--- src/rtl/riscv_pkg.sv ---
// ============================================================================
// Module : riscv_pkg
// Shared RV32 encoding constants: instruction kinds, opcodes, immediate formats.
// Rev    : 1.0
// ============================================================================
`default_nettype none

package riscv_pkg;

  localparam logic [3:0] KIND_LOAD   = 4'd0;
  localparam logic [3:0] KIND_STORE  = 4'd1;
  localparam logic [3:0] KIND_RTYPE  = 4'd2;
  localparam logic [3:0] KIND_MUL    = 4'd3;
  localparam logic [3:0] KIND_ITYPE  = 4'd4;
  localparam logic [3:0] KIND_BRANCH = 4'd5;
  localparam logic [3:0] KIND_LUI    = 4'd6;
  localparam logic [3:0] KIND_AUIPC  = 4'd7;
  localparam logic [3:0] KIND_JAL    = 4'd8;
  localparam logic [3:0] KIND_JALR   = 4'd9;

  localparam logic [6:0] OPC_LOAD   = 7'b0000011;
  localparam logic [6:0] OPC_STORE  = 7'b0100011;
  localparam logic [6:0] OPC_OP     = 7'b0110011;
  localparam logic [6:0] OPC_OP_IMM = 7'b0010011;
  localparam logic [6:0] OPC_BRANCH = 7'b1100011;
  localparam logic [6:0] OPC_LUI    = 7'b0110111;
  localparam logic [6:0] OPC_AUIPC  = 7'b0010111;
  localparam logic [6:0] OPC_JAL    = 7'b1101111;
  localparam logic [6:0] OPC_JALR   = 7'b1100111;

  // FMT_SH is the I-type shift form: funct7 in [31:25], shamt in [24:20]
  typedef enum logic [2:0] {
    FMT_R  = 3'd0,
    FMT_I  = 3'd1,
    FMT_SH = 3'd2,
    FMT_S  = 3'd3,
    FMT_B  = 3'd4,
    FMT_U  = 3'd5,
    FMT_J  = 3'd6
  } imm_fmt_e;

endpackage

`default_nettype wire

--- src/rtl/instr_pack.sv ---
// ============================================================================
// Module : instr_pack
// Combinational packer: instruction description -> 32-bit RV32 word + illegal.
// Rev    : 1.0
// ============================================================================
`default_nettype none

module instr_pack
  import riscv_pkg::*;
(
  input  logic [3:0]  kind,
  input  logic [4:0]  rd,
  input  logic [4:0]  rs1,
  input  logic [4:0]  rs2,
  input  logic [2:0]  funct3,
  input  logic        alt,
  input  logic [31:0] imm,
  output logic [31:0] word,
  output logic        illegal
);

  logic [6:0] opcode;
  logic [6:0] funct7;
  logic [2:0] f3;
  imm_fmt_e   fmt;

  always_comb begin
    opcode  = 7'd0;
    funct7  = 7'd0;
    f3      = funct3;
    fmt     = FMT_R;
    illegal = 1'b0;
    case (kind)
      KIND_LOAD:   begin opcode = OPC_LOAD;   fmt = FMT_I; end
      KIND_STORE:  begin opcode = OPC_STORE;  fmt = FMT_S; end
      KIND_RTYPE:  begin opcode = OPC_OP;     fmt = FMT_R; funct7 = {1'b0, alt, 5'b00000}; end
      KIND_MUL:    begin opcode = OPC_OP;     fmt = FMT_R; funct7 = 7'b0000001; end
      KIND_ITYPE: begin
        opcode = OPC_OP_IMM;
        funct7 = {1'b0, alt, 5'b00000};
        fmt    = (funct3 == 3'b001 || funct3 == 3'b101) ? FMT_SH : FMT_I;
      end
      // control-flow targets must be halfword aligned
      KIND_BRANCH: begin opcode = OPC_BRANCH; fmt = FMT_B; illegal = imm[0]; end
      KIND_LUI:    begin opcode = OPC_LUI;    fmt = FMT_U; end
      KIND_AUIPC:  begin opcode = OPC_AUIPC;  fmt = FMT_U; end
      KIND_JAL:    begin opcode = OPC_JAL;    fmt = FMT_J; illegal = imm[0]; end
      KIND_JALR:   begin opcode = OPC_JALR;   fmt = FMT_I; f3 = 3'b000; end
      default:     illegal = 1'b1;
    endcase

    case (fmt)
      FMT_R:   word = {funct7, rs2, rs1, f3, rd, opcode};
      FMT_I:   word = {imm[11:0], rs1, f3, rd, opcode};
      FMT_SH:  word = {funct7, imm[4:0], rs1, f3, rd, opcode};
      FMT_S:   word = {imm[11:5], rs2, rs1, f3, imm[4:0], opcode};
      FMT_B:   word = {imm[12], imm[10:5], rs2, rs1, f3, imm[4:1], imm[11], opcode};
      FMT_U:   word = {imm[31:12], rd, opcode};
      FMT_J:   word = {imm[20], imm[10:1], imm[11], imm[19:12], rd, opcode};
      default: word = 32'd0;
    endcase
  end

endmodule

`default_nettype wire

--- src/rtl/instr_encoder_writer.sv ---
// ============================================================================
// Module : instr_encoder_writer
// Encodes instruction requests and writes them sequentially into an imem.
// Rev    : 1.0
// ============================================================================
`default_nettype none

module instr_encoder_writer
  import riscv_pkg::*;
#(
  parameter int unsigned DEPTH     = 64,
  parameter logic [31:0] BASE_ADDR = 32'h0000_0000
) (
  input  logic                     clk,
  input  logic                     reset,
  input  logic                     in_valid,
  output logic                     in_ready,
  input  logic [3:0]               kind,
  input  logic [4:0]               rd,
  input  logic [4:0]               rs1,
  input  logic [4:0]               rs2,
  input  logic [2:0]               funct3,
  input  logic                     alt,
  input  logic [31:0]              imm,
  output logic                     imem_we,
  output logic [31:0]              imem_addr,
  output logic [31:0]              imem_wdata,
  input  logic                     clear,
  output logic [$clog2(DEPTH):0]   count,
  output logic                     full,
  output logic                     err
);

  localparam int unsigned  AW      = $clog2(DEPTH);
  localparam int unsigned  CW      = AW + 1;
  localparam logic [CW-1:0] DEPTH_C = CW'(DEPTH);

  typedef enum logic [1:0] {
    ST_IDLE  = 2'd0,
    ST_WRITE = 2'd1,
    ST_FULL  = 2'd2
  } state_e;

  state_e        state_q, state_d;
  logic [CW-1:0] count_q, count_d;
  logic          err_q, err_d;
  logic          we_q, we_d;
  logic [31:0]   addr_q, addr_d;
  logic [31:0]   wdata_q, wdata_d;

  logic [31:0]   pack_word;
  logic          pack_illegal;
  logic          accept;
  logic [CW-1:0] count_inc;

  instr_pack u_pack (
    .kind    (kind),
    .rd      (rd),
    .rs1     (rs1),
    .rs2     (rs2),
    .funct3  (funct3),
    .alt     (alt),
    .imm     (imm),
    .word    (pack_word),
    .illegal (pack_illegal)
  );

  // clear wins over a simultaneous request, so it also withholds ready
  assign in_ready  = (state_q == ST_IDLE) && !clear;
  assign accept    = in_valid && in_ready;
  assign count_inc = count_q + CW'(1);

  always_comb begin
    state_d = state_q;
    count_d = count_q;
    err_d   = err_q;
    we_d    = 1'b0;
    addr_d  = 32'd0;
    wdata_d = 32'd0;
    if (clear) begin
      state_d = ST_IDLE;
      count_d = '0;
    end else begin
      case (state_q)
        ST_IDLE: begin
          if (accept) begin
            if (pack_illegal) begin
              err_d = 1'b1;
            end else begin
              state_d = ST_WRITE;
              we_d    = 1'b1;
              addr_d  = BASE_ADDR + {{(30-AW){1'b0}}, count_q[AW-1:0], 2'b00};
              wdata_d = pack_word;
            end
          end
        end
        ST_WRITE: begin
          count_d = count_inc;
          state_d = (count_inc == DEPTH_C) ? ST_FULL : ST_IDLE;
        end
        default: state_d = state_q;
      endcase
    end
  end

  always_ff @(posedge clk) begin
    if (reset) begin
      state_q <= ST_IDLE;
      count_q <= '0;
      err_q   <= 1'b0;
      we_q    <= 1'b0;
      addr_q  <= 32'd0;
      wdata_q <= 32'd0;
    end else begin
      state_q <= state_d;
      count_q <= count_d;
      err_q   <= err_d;
      we_q    <= we_d;
      addr_q  <= addr_d;
      wdata_q <= wdata_d;
    end
  end

  // reset landing in the WRITE cycle suppresses the pending write immediately
  assign imem_we    = we_q && !reset;
  assign imem_addr  = imem_we ? addr_q  : 32'd0;
  assign imem_wdata = imem_we ? wdata_q : 32'd0;
  assign count      = count_q;
  assign full       = (count_q == DEPTH_C);
  assign err        = err_q;

endmodule

`default_nettype wire

--- config.mk ---
export PLATFORM = ihp-sg13g2
export DESIGN_NAME = instr_encoder_writer
export DESIGN_NICKNAME = d
export VERILOG_FILES = /design/src/rtl/riscv_pkg.sv /design/src/rtl/instr_pack.sv /design/src/rtl/instr_encoder_writer.sv
export SDC_FILE = /design/constraint.sdc
export NUM_CORES = 1
export LEC_CHECK = 0
export BUFFER_PORTS_ARGS = -buffer_cell sg13g2_buf_4
export CORE_UTILIZATION = 50
export CTS_BUF_LIST = sg13g2_buf_8
export DETAILED_ROUTE_END_ITERATION = 12
export PLACE_DENSITY = 0.94
export SLEW_MARGIN = 0
export SYNTH_ARGS = -nofsm -noshare
export SYNTH_HDL_FRONTEND = slang
export SYNTH_SLANG_ARGS = --single-unit
--- constraint.sdc ---
create_clock -name clk -period 1.3 [get_ports clk]
set_clock_uncertainty 0.15 [all_clocks]
set_input_delay 0.13 -clock clk [delete_from_list [all_inputs] [get_ports clk]]
set_output_delay 0.13 -clock clk [all_outputs]
set_load 0.1 [all_outputs]
==> reports/results.tsv, run 1 <==
metric	value	unit
outcome	finished, violations left	
failed_checks	negative setup slack	
drt_pre_antenna_iters	4	
setup_slack	-9.92	ps
drt-initial-drc-count	349	
yosys.cell_types.count	31	
drv.max_cap_violation_count	0	
synth_seq_area_share	0.490	
postRouteWirelength	16200	um
total_leakage_power	178	nW
ys.warnings.count	1	
worstPathBufferInverterCount	3	
clockBufferDepth	2	
hold_viol	0	
cpPeakStageDelay	260	ps
floorplan.io_pins	134	
finalWorstPathRequiredPeriod	1310	ps
io_buffer_count	107	
final_cell_area	7790	um^2
number_of_antenna_repair_diodes	0	
cts.reportedPaths.clkPinSlew	30	ps
global_route_total_overflow	0	
place_congestion	0.514	
detail_route.drc_violations	0	
cts_inserted_buffers	9	
timing.setup.critical_path_class	input pin to flop	
y_dimension_of_the_die	133	um
vias_per_cell	5.96	
areaGrowthSynthToFinish	62.4	%
global_route_wire_length_before_repair	21000	um
antenna_found_initial	0	
core	9210	um^2
grt_start_max_net_pins	9	
fp-row-count	25	
clockRootBuffer	sg13g2_buf_8	
place_ws	-12.2	ps
post_synth_instance_area	4800	um^2
path_delay_family	buffers and inverters	
cp_data_required_time	1190	ps
synth_top_cells_by_area	sg13g2_dfrbpq_1, sg13g2_and2_1, sg13g2_buf_1	
num_tap_cells	0	
cp_max_fo	8	
timing.max_slew.rel_slack	0.889	
first_global_vias	2809	
slew_viol_final	0	
most_frequent_cp_cell	sg13g2_buf_1	
postPlaceCellArea	6820	um^2
clock_latency	180	ps
critical_path_arrival	1200	ps
worst-slew-pin-transition	278	ps
floorplan.die_area	17700	um^2
vias	3133	
synth_top_cells_by_count	sg13g2_dfrbpq_1, sg13g2_and2_1, sg13g2_buf_1	
final_nets	581	
finalSetupViolations	1	
share_of_layout_cells_above_drive_strength_1	0.295	
timing.critical_path.from_type	input pin	
clock_tree_from_tritoncts	built	
synth_seq_cells	48	
synth_top_area_share	0.490	
yosys_most_used_dff	sg13g2_dfrbpq_1	
h-tree-depth	3	
multi_input_comb_area	2060	um^2
timing.critical_path.to_type	flop	
synth_instances	313	
post-dp-hpwl	10200	um
yosysTopAreaCell	sg13g2_dfrbpq_1	
grt_usage	0.111	
clock-sinks	48	
floorplan_die_width	133	um
drv_fanout	0	
worst_ir_drop_vdd	7.62	mV
num-fill-cells	280	
floorplan.initialDensity	0.521	
post_synth.cell_area_avg	15.3	um^2
final.period_utilization	1.01	
sequential_cell_area	2370	um^2
antenna_left	0	
hold_path_class	input pin to flop	
pwr_density_cell	446	nW/um^2
cp_cell_sequence	buf_4, buf_1, buf_1, nor2b_1, a22oi_1, nand2_1, a21oi_1	
clock.fmax	763	MHz
critical_path.slowest_cell	sg13g2_a22oi_1	
yosysMostFrequentCell	sg13g2_dfrbpq_1	
post_drt_wl_per_cell	30.8	um
==> placed cells by master (no fill, tap or decap), types with 6 or more instances in the layout <==
cell / netlist / final
sg13g2_dlygate4sd3_1: 0 / 27
sg13g2_buf_1: 36 / 26
sg13g2_buf_4: 3 / 91
sg13g2_a21oi_1: 26 / 18
sg13g2_inv_1: 10 / 16
sg13g2_nor2_1: 21 / 16
sg13g2_a21oi_2: 0 / 8
sg13g2_or2_1: 6 / 6
sg13g2_nand2_1: 27 / 27
sg13g2_xnor2_1: 7 / 7
sg13g2_tielo: 1 / 26
sg13g2_and2_1: 46 / 44
sg13g2_a22oi_1: 15 / 15
sg13g2_nand3_1: 11 / 11
sg13g2_nor2b_1: 7 / 6
sg13g2_dfrbpq_1: 48 / 40
sg13g2_tiehi: 1 / 48
sg13g2_nor3_1: 6 / 6
sg13g2_dfrbpq_2: 0 / 8
sg13g2_buf_8: 2 / 31
==> through the flow <==
| step | setup TNS, ps | instances | total power [mW] | util | hold slack, ps |
|---|---|---|---|---|---|
| 2_1_floorplan | -8690 | 385 | 2.34 | - | 32.7 |
| 3_3_place_gp | 0 | 478 | 2.45 | 0.740 | 129 |
| 3_5_place_dp | -26.2 | 478 | 2.46 | 0.740 | 126 |
| 4_1_cts | 0 | 518 | 3.41 | 0.825 | 3.31 |
| 5_1_grt | -539 | 526 | 3.56 | 0.846 | 17.9 |
| 6_report | -9.92 | 526 | 3.47 | 0.846 | 24.2 |
==> power by group <==
part | switching [mW] | internal [mW]
combinational | 0.331 | 0.189
sequential | 0.00313 | 2.01
clock | 0.413 | 0.524
total | 0.747 | 2.73
==> kinds of logic (layout without fill, tap and decap cells) <==
kind of cell	Yosys count	after routing	share of synthesized area
xor+xnor	7	7	0.0212
mux	5	5	0.0189
buf+inv	56	197	0.0938
other cells	2	74	0.00303
flops	48	48	0.490
simple gates	142	142	0.261
compound gates	53	53	0.112
==> sequential cells by signal, summed over array words and instances (netlist names) <==
| name | count |
|---|---|
| count | 7 |
| addr_q | 6 |
| err | 1 |
| we_q | 1 |
| state_q | 2 |
| wdata_q | 31 |
==> final timing paths <==
path / startpoint / end / slack (ps) / cells past startpoint
worst max-delay path: kind[2] / wdata_q[18] / -10 / 7
worst min-delay path: rd[2] / wdata_q[9] / 20 / 3
worst max register to register: state_q[0] / addr_q[4] / 0 / 7
worst min register to register: err / err / 160 / 2
==> area by class of cell <==
| type | count | area share |
|---|---|---|
| sequential | 48 | 0.304 |
| clock buffer | 9 | 0.0273 |
| tie | 74 | 0.0689 |
| inverter | 11 | 0.00839 |
| multi-input combinational | 207 | 0.265 |
| timing repair buffer | 171 | 0.323 |
| clock inverter | 6 | 0.00419 |
==> tightest hold or removal path, cell delays in order <==
cell	delay [ps]
sg13g2_buf_4	60
sg13g2_nand2_1	60
sg13g2_a21oi_2	70
==> metal layers <==
metal | vias to the layer above | part of all wire | wire (um) | track usage
Metal1 | 1399 | - | - | -
Metal2 | 1472 | 0.53 | 8650 | 0.320
Metal3 | 250 | 0.35 | 5670 | 0.138
Metal4 | 12 | 0.11 | 1820 | 0.00988
Metal5 | - | 0.0025 | 40 | 0
==> timing repair <==
action                                  4_1_cts  5_1_grt
hold buffers                                 25        2
endpoints found under the setup margin       16       48
pin swaps                                     0        1
endpoints found under the hold margin        14        1
setup buffers                                 0        6
gates resized for setup                      15       16
Note: power is estimated with default switching activity, not from simulation.
==> run 2, diff against run 1 <==
Settings changed: SETUP_SLACK_MARGIN from default to 0.4.
==> run 2 against run 1 <==
Against the previous run:
- the flow now stops in global routing
- synthesized cell count did not move
- synthesized area stayed put
==> reports/results.tsv, run 2 <==
metric	value	unit
floorplan_die_width	133	um
post_synth_instance_area	4800	um^2
grt_worst_setup_endpoint	imem_wdata[6]	
synth_seq_area_share	0.490	
floorplan.initialDensity	0.521	
postPlaceCellArea	6900	um^2
yosys_most_used_dff	sg13g2_dfrbpq_1	
ys.warnings.count	1	
outcome	did not finish	
synth_top_cells_by_area	sg13g2_dfrbpq_1, sg13g2_and2_1, sg13g2_buf_1	
yosys.cell_types.count	31	
clock-sinks	48	
clockBufferDepth	2	
post_synth.cell_area_avg	15.3	um^2
h-tree-depth	3	
synth_instances	313	
synth_top_cells_by_count	sg13g2_dfrbpq_1, sg13g2_and2_1, sg13g2_buf_1	
synth_top_area_share	0.490	
floorplan.io_pins	134	
worst-ep-kind	top-level output	
cts_inserted_buffers	9	
grt_start_max_net_pins	9	
clockRootBuffer	sg13g2_buf_8	
post-dp-hpwl	9960	um
stop_error	[ERROR DPL-0033] detailed placement checks failed during check placement.	
failing_step	global routing	
place_congestion	0.555	
yosysMostFrequentCell	sg13g2_dfrbpq_1	
synth_seq_cells	48	
fp-row-count	25	
io_buffer_count	107	
antenna_found_initial	0	
y_dimension_of_the_die	133	um
yosysTopAreaCell	sg13g2_dfrbpq_1	
==> run 2: cell counts after synthesis <==
Identical to the previous run, type by type.
==> run 2: timing repair <==
action	4_1_cts
pin swaps	14
gates resized for setup	109
setup endpoints to repair	88
setup buffers	25
hold buffers	26
endpoints found under the hold margin	14
==> run 2: kinds of logic after synthesis <==
kind of cell	synth area share
buffers and inverters	0.0938
AOI/OAI and AO/OA	0.112
DFF	0.490
muxes	0.0189
other	0.00303
and+or+nand+nor	0.261
xor gates and xnor gates	0.0212
==> run 2: stage by stage <==
step | util | setup slack, ps | instances
CTS | 0.951 | 116 | 545
detailed placement | 0.750 | -0.0521 | 478
global placement | 0.750 | 55.7 | 478
floorplan | - | -239 | 385
==> run 3, diff against run 2 <==
Settings changed: CORE_UTILIZATION 50 to 40, CTS_BUF_LIST sg13g2_buf_8 to default, PLACE_DENSITY 0.94 to default, PLACE_DENSITY_LB_ADDON from default to 0.15, SETUP_SLACK_MARGIN 0.4 to default.
==> run 3 against run 2 <==
Against the previous run:
- the flow now finishes without violations
==> reports/results.tsv, run 3 (synthesis results as in run 1) <==
metric	value	unit
outcome	finished, final reports clean	
final_nets	603	
cpPeakStageDelay	180	ps
floorplan.initialDensity	0.416	
y_dimension_of_the_die	145	um
total_leakage_power	286	nW
rsz0062_at_grt	yes	
clock_latency	240	ps
io_buffer_count	107	
cts.reportedPaths.clkPinSlew	50	ps
setup_slack	44.2	ps
clock.fmax	796	MHz
fp-row-count	28	
grt_usage	0.0814	
final.period_utilization	0.966	
first_global_vias	2674	
layout_common_cells	sg13g2_buf_4, sg13g2_tiehi, sg13g2_dlygate4sd3_1, sg13g2_and2_1	
route.metal4.wl	380	um
finalHoldWorstSlack	28.9	ps
antenna_left	0	
hold_path_class	input pin to flop	
largest-register	wdata_q	
critical_path_arrival	980	ps
vias	2641	
postPlaceCellArea	6860	um^2
drt-metal2-wl	7540	um
antenna_found_initial	0	
floorplan.die_area	20900	um^2
timing.setup.critical_path_class	flop to output pin	
finalWorstPathRequiredPeriod	1260	ps
pwr_density_cell	385	nW/um^2
global_route_wire_length_before_repair	18800	um
share_of_layout_cells_above_drive_strength_1	0.282	
drt-initial-drc-count	168	
timing.max_slew.rel_slack	0.889	
floorplan_die_width	145	um
cts_inserted_buffers	9	
hold_depth	4	
core	11500	um^2
metal3RoutedLength	4560	um
slew_viol_final	0	
timing.critical_path.from_type	flop	
drv_fanout	0	
cp_data_required_time	1020	ps
clock_tree_from_tritoncts	built	
place_congestion	0.509	
areaGrowthSynthToFinish	72.2	%
drv.max_cap_violation_count	0	
ff2ff_path_depth	7	
floorplan.io_pins	134	
final_cell_area	8260	um^2
place_ws	-21.7	ps
detail_route.drc_violations	0	
worst-slew-pin-transition	278	ps
dp.cells	484	
clockRootBuffer	sg13g2_buf_4	
worst_ir_drop_vdd	5.59	mV
hold_viol	0	
mostFrequentLayoutCell	sg13g2_buf_4	
num_tap_cells	0	
cp_max_fo	8	
post-dp-hpwl	9620	um
flip_flop_count_of_the_largest_register_after_layout	31	
clock-sinks	48	
post-layout-total-power	3.18	mW
grt_start_max_net_pins	9	
global_route_total_overflow	0	
finalSetupViolations	0	
h-tree-depth	3	
timing.critical_path.to_type	output pin	
critical_path.slowest_cell	sg13g2_dfrbpq_1	
final_core_utilization	0.716	
cp_cell_sequence	nor2b_2, buf_8, buf_16, buf_16, and2_1, buf_8	
number_of_antenna_repair_diodes	0	
clockBufferDepth	2	
drt_pre_antenna_iters	4	
fin_tns_setup	0	ps
postRouteWirelength	12500	um
vias_per_cell	4.81	
post_drt_wl_per_cell	22.7	um
final_cell_count_no_fill	549	
-- run 3: metal layers --
metal | up-vias | share of wire | track usage
Metal2 | 1137 | 0.60 | 0.235
Metal5 | - | 0 | 0
Metal4 | 0 | 0.030 | 0.00372
Metal3 | 55 | 0.37 | 0.104
Metal1 | 1449 | - | -
-- run 3: what timing repair did --
action / in CTS / in global routing
hold buffers: 44 / 2
setup buffers: 0 / 4
hold endpoints to repair: 26 / 2
resized for setup: 25 / 30
pin swaps: 3 / 9
setup endpoints to repair: 38 / 49
-- run 3: cell type report --
cell class | count | area [um^2]
Multi-Input combinational cell | 207 | 2060
Timing Repair Buffer | 193 | 3060
Inverter | 11 | 65.3
Fill cell | 528 | 3270
Sequential cell | 48 | 2370
Tie cell | 74 | 537
Clock buffer | 16 | 181
-- run 3: path summary, 6_finish.rpt --
kind | start | end | slack (ps)
worst max register to register | state_q[0] | wdata_q[5] | 80
worst min register to register | count[5] | addr_q[7] | 160
worst max-delay path | we_q | imem_wdata[28] | 40
worst min-delay path | imm[21] | wdata_q[21] | 30
-- run 3: critical path: cells and delay by family (launching register included) --
family,cells,cell delay (ps)
simple gates,2,210
flops,1,180
buf+inv,4,340
-- run 3: report_power, final --
group	switching, mW	internal, mW
registers	0.00264	2.01
logic	0.307	0.221
clock network	0.332	0.315
==> run 4, diff against run 3 <==
Settings changed: RECOVER_POWER from default to 50.
==> run 4 against run 3 <==
Against the previous run:
- first-iteration DRC count grew 9.5%
- register-to-register slack about the same
- hold slack got worse by 5.5 ps
- clock power is essentially flat
- flip-flop and latch count unchanged
- non-clock buffer count unchanged
- sequential power about the same
- critical path depth unchanged
- power about the same
- setup slack worse by 0.70 ps
- largest power group unchanged
==> reports/results.tsv, run 4 (synthesis results as in run 1) <==
metric	value	unit
grt_start_max_net_pins	9	
critical_path_arrival	980	ps
cp_cell_sequence	nor2b_2, buf_8, buf_16, buf_16, and2_1, buf_8	
setup_slack	43.5	ps
place_ws	-21.7	ps
vias_per_cell	4.82	
worst_ir_drop_vdd	5.58	mV
clock.fmax	796	MHz
final.period_utilization	0.967	
number_of_antenna_repair_diodes	0	
floorplan_die_width	145	um
share_of_layout_cells_above_drive_strength_1	0.259	
pwr_density_cell	389	nW/um^2
cts_inserted_buffers	9	
worst-slew-pin-transition	424	ps
grt_usage	0.0814	
logic_pwr_share	0.165	
hold_path_class	input pin to flop	
fraction_of_power_consumed_by_the_clock_network	0.204	
layout_common_cells	sg13g2_buf_4, sg13g2_tiehi, sg13g2_buf_1, sg13g2_dlygate4sd3_1, sg13g2_and2_1	
finalWorstPathRequiredPeriod	1260	ps
largest-register	wdata_q	
slew_viol_final	0	
timing.setup.critical_path_class	flop to output pin	
clock-sinks	48	
critical_path.slowest_cell	sg13g2_dfrbpq_1	
post-dp-hpwl	9620	um
clockRootBuffer	sg13g2_buf_4	
global_route_wire_length_before_repair	18800	um
drv.max_cap_violation_count	0	
place_congestion	0.509	
cp_data_required_time	1020	ps
timing.max_slew.rel_slack	0.831	
path_delay_family	buffers and inverters	
timing.critical_path.to_type	output pin	
hold_viol	0	
finalSetupViolations	0	
floorplan.initialDensity	0.416	
y_dimension_of_the_die	145	um
io_buffer_count	107	
detail_route.drc_violations	0	
global_route_total_overflow	0	
cts.reportedPaths.clkPinSlew	50	ps
drt-initial-drc-count	184	
num_tap_cells	0	
internal_power	2.54	mW
rsz0062_at_grt	yes	
clockBufferDepth	2	
drt_pre_antenna_iters	4	
mostFrequentLayoutCell	sg13g2_buf_4	
core	11500	um^2
power.share.sequential	0.632	
first_global_vias	2674	
postRouteWirelength	12500	um
areaGrowthSynthToFinish	70.4	%
antenna_found_initial	0	
vias	2646	
timing.critical_path.from_type	flop	
h-tree-depth	3	
post_drt_wl_per_cell	22.8	um
floorplan.die_area	20900	um^2
outcome	finished, final reports clean	
clock_tree_from_tritoncts	built	
clock_latency	240	ps
post-layout-total-power	3.18	mW
cp_max_fo	8	
cpPeakStageDelay	180	ps
final_nets	603	
fp-row-count	28	
flip_flop_count_of_the_largest_register_after_layout	31	
worstPathBufferInverterCount	4	
netSwitchingFraction	0.202	
total_leakage_power	288	nW
drv_fanout	0	
floorplan.io_pins	134	
antenna_left	0	
switching_power_total	0.641	mW
==> run 4: layout make-up <==
class	count	area (um^2)
repair buffers	193	2990
flip-flops and latches	48	2370
multi-input cells	207	2030
inverters	11	65.3
tie cells	74	537
clock buffers	16	181
fillers	540	3360
==> run 4: final timing paths <==
| kind | slack (ps) | endpoint | cells past startpoint | startpoint |
|---|---|---|---|---|
| hold reg to reg | 150 | addr_q[7] | 2 | count[5] |
| setup reg to reg | 80 | wdata_q[5] | 7 | state_q[0] |
| hold / removal | 20 | wdata_q[31] | 4 | imm[20] |
| setup / recovery | 40 | imem_wdata[28] | 6 | we_q |
==> run 4: stage by stage <==
stage	TNS [ps]	std cells	hold WS (ps)	cell area, um^2	utilization
6_report	0	549	23.5	8170	0.709
5_1_grt	-612	549	10.1	8170	0.709
4_1_cts	-2.36	544	5.18	7970	0.691
3_5_place_dp	-48.4	484	125	6860	0.595
3_3_place_gp	-19.9	483	125	6860	0.595
2_1_floorplan	-8690	385	32.7	5420	-
==> run 4: timing repair <==
action	CTS	global route
setup buffers	0	4
setup endpoints to repair	38	49
hold buffers	44	2
hold endpoints to repair	26	2
gates resized for setup	25	30
pin swaps	3	9
==> run 4: worst min-delay path, cell delays in order <==
cell and delay [ps]:
sg13g2_buf_4 60, sg13g2_nand3_1 40, sg13g2_a21o_1 100, sg13g2_a21oi_1 50
==> run 4: power by group through the flow <==
stage | Combinational, mW | Clock (mW) | Sequential, mW
after floorplan | 0.294 | 0 | 2.04
after global placement | 0.420 | 0 | 2.04
after detailed placement | 0.424 | 0 | 2.04
after CTS | 0.512 | 0.668 | 2.01
after global routing | 0.554 | 0.731 | 2.01
final | 0.524 | 0.648 | 2.01
==> run 4: metal layers <==
layer	vias to the layer above	GRT usage	routed length [um]
Metal5	-	0	0
Metal4	0	0.00372	425
Metal3	59	0.104	4590
Metal2	1139	0.235	7480
Metal1	1448	-	-
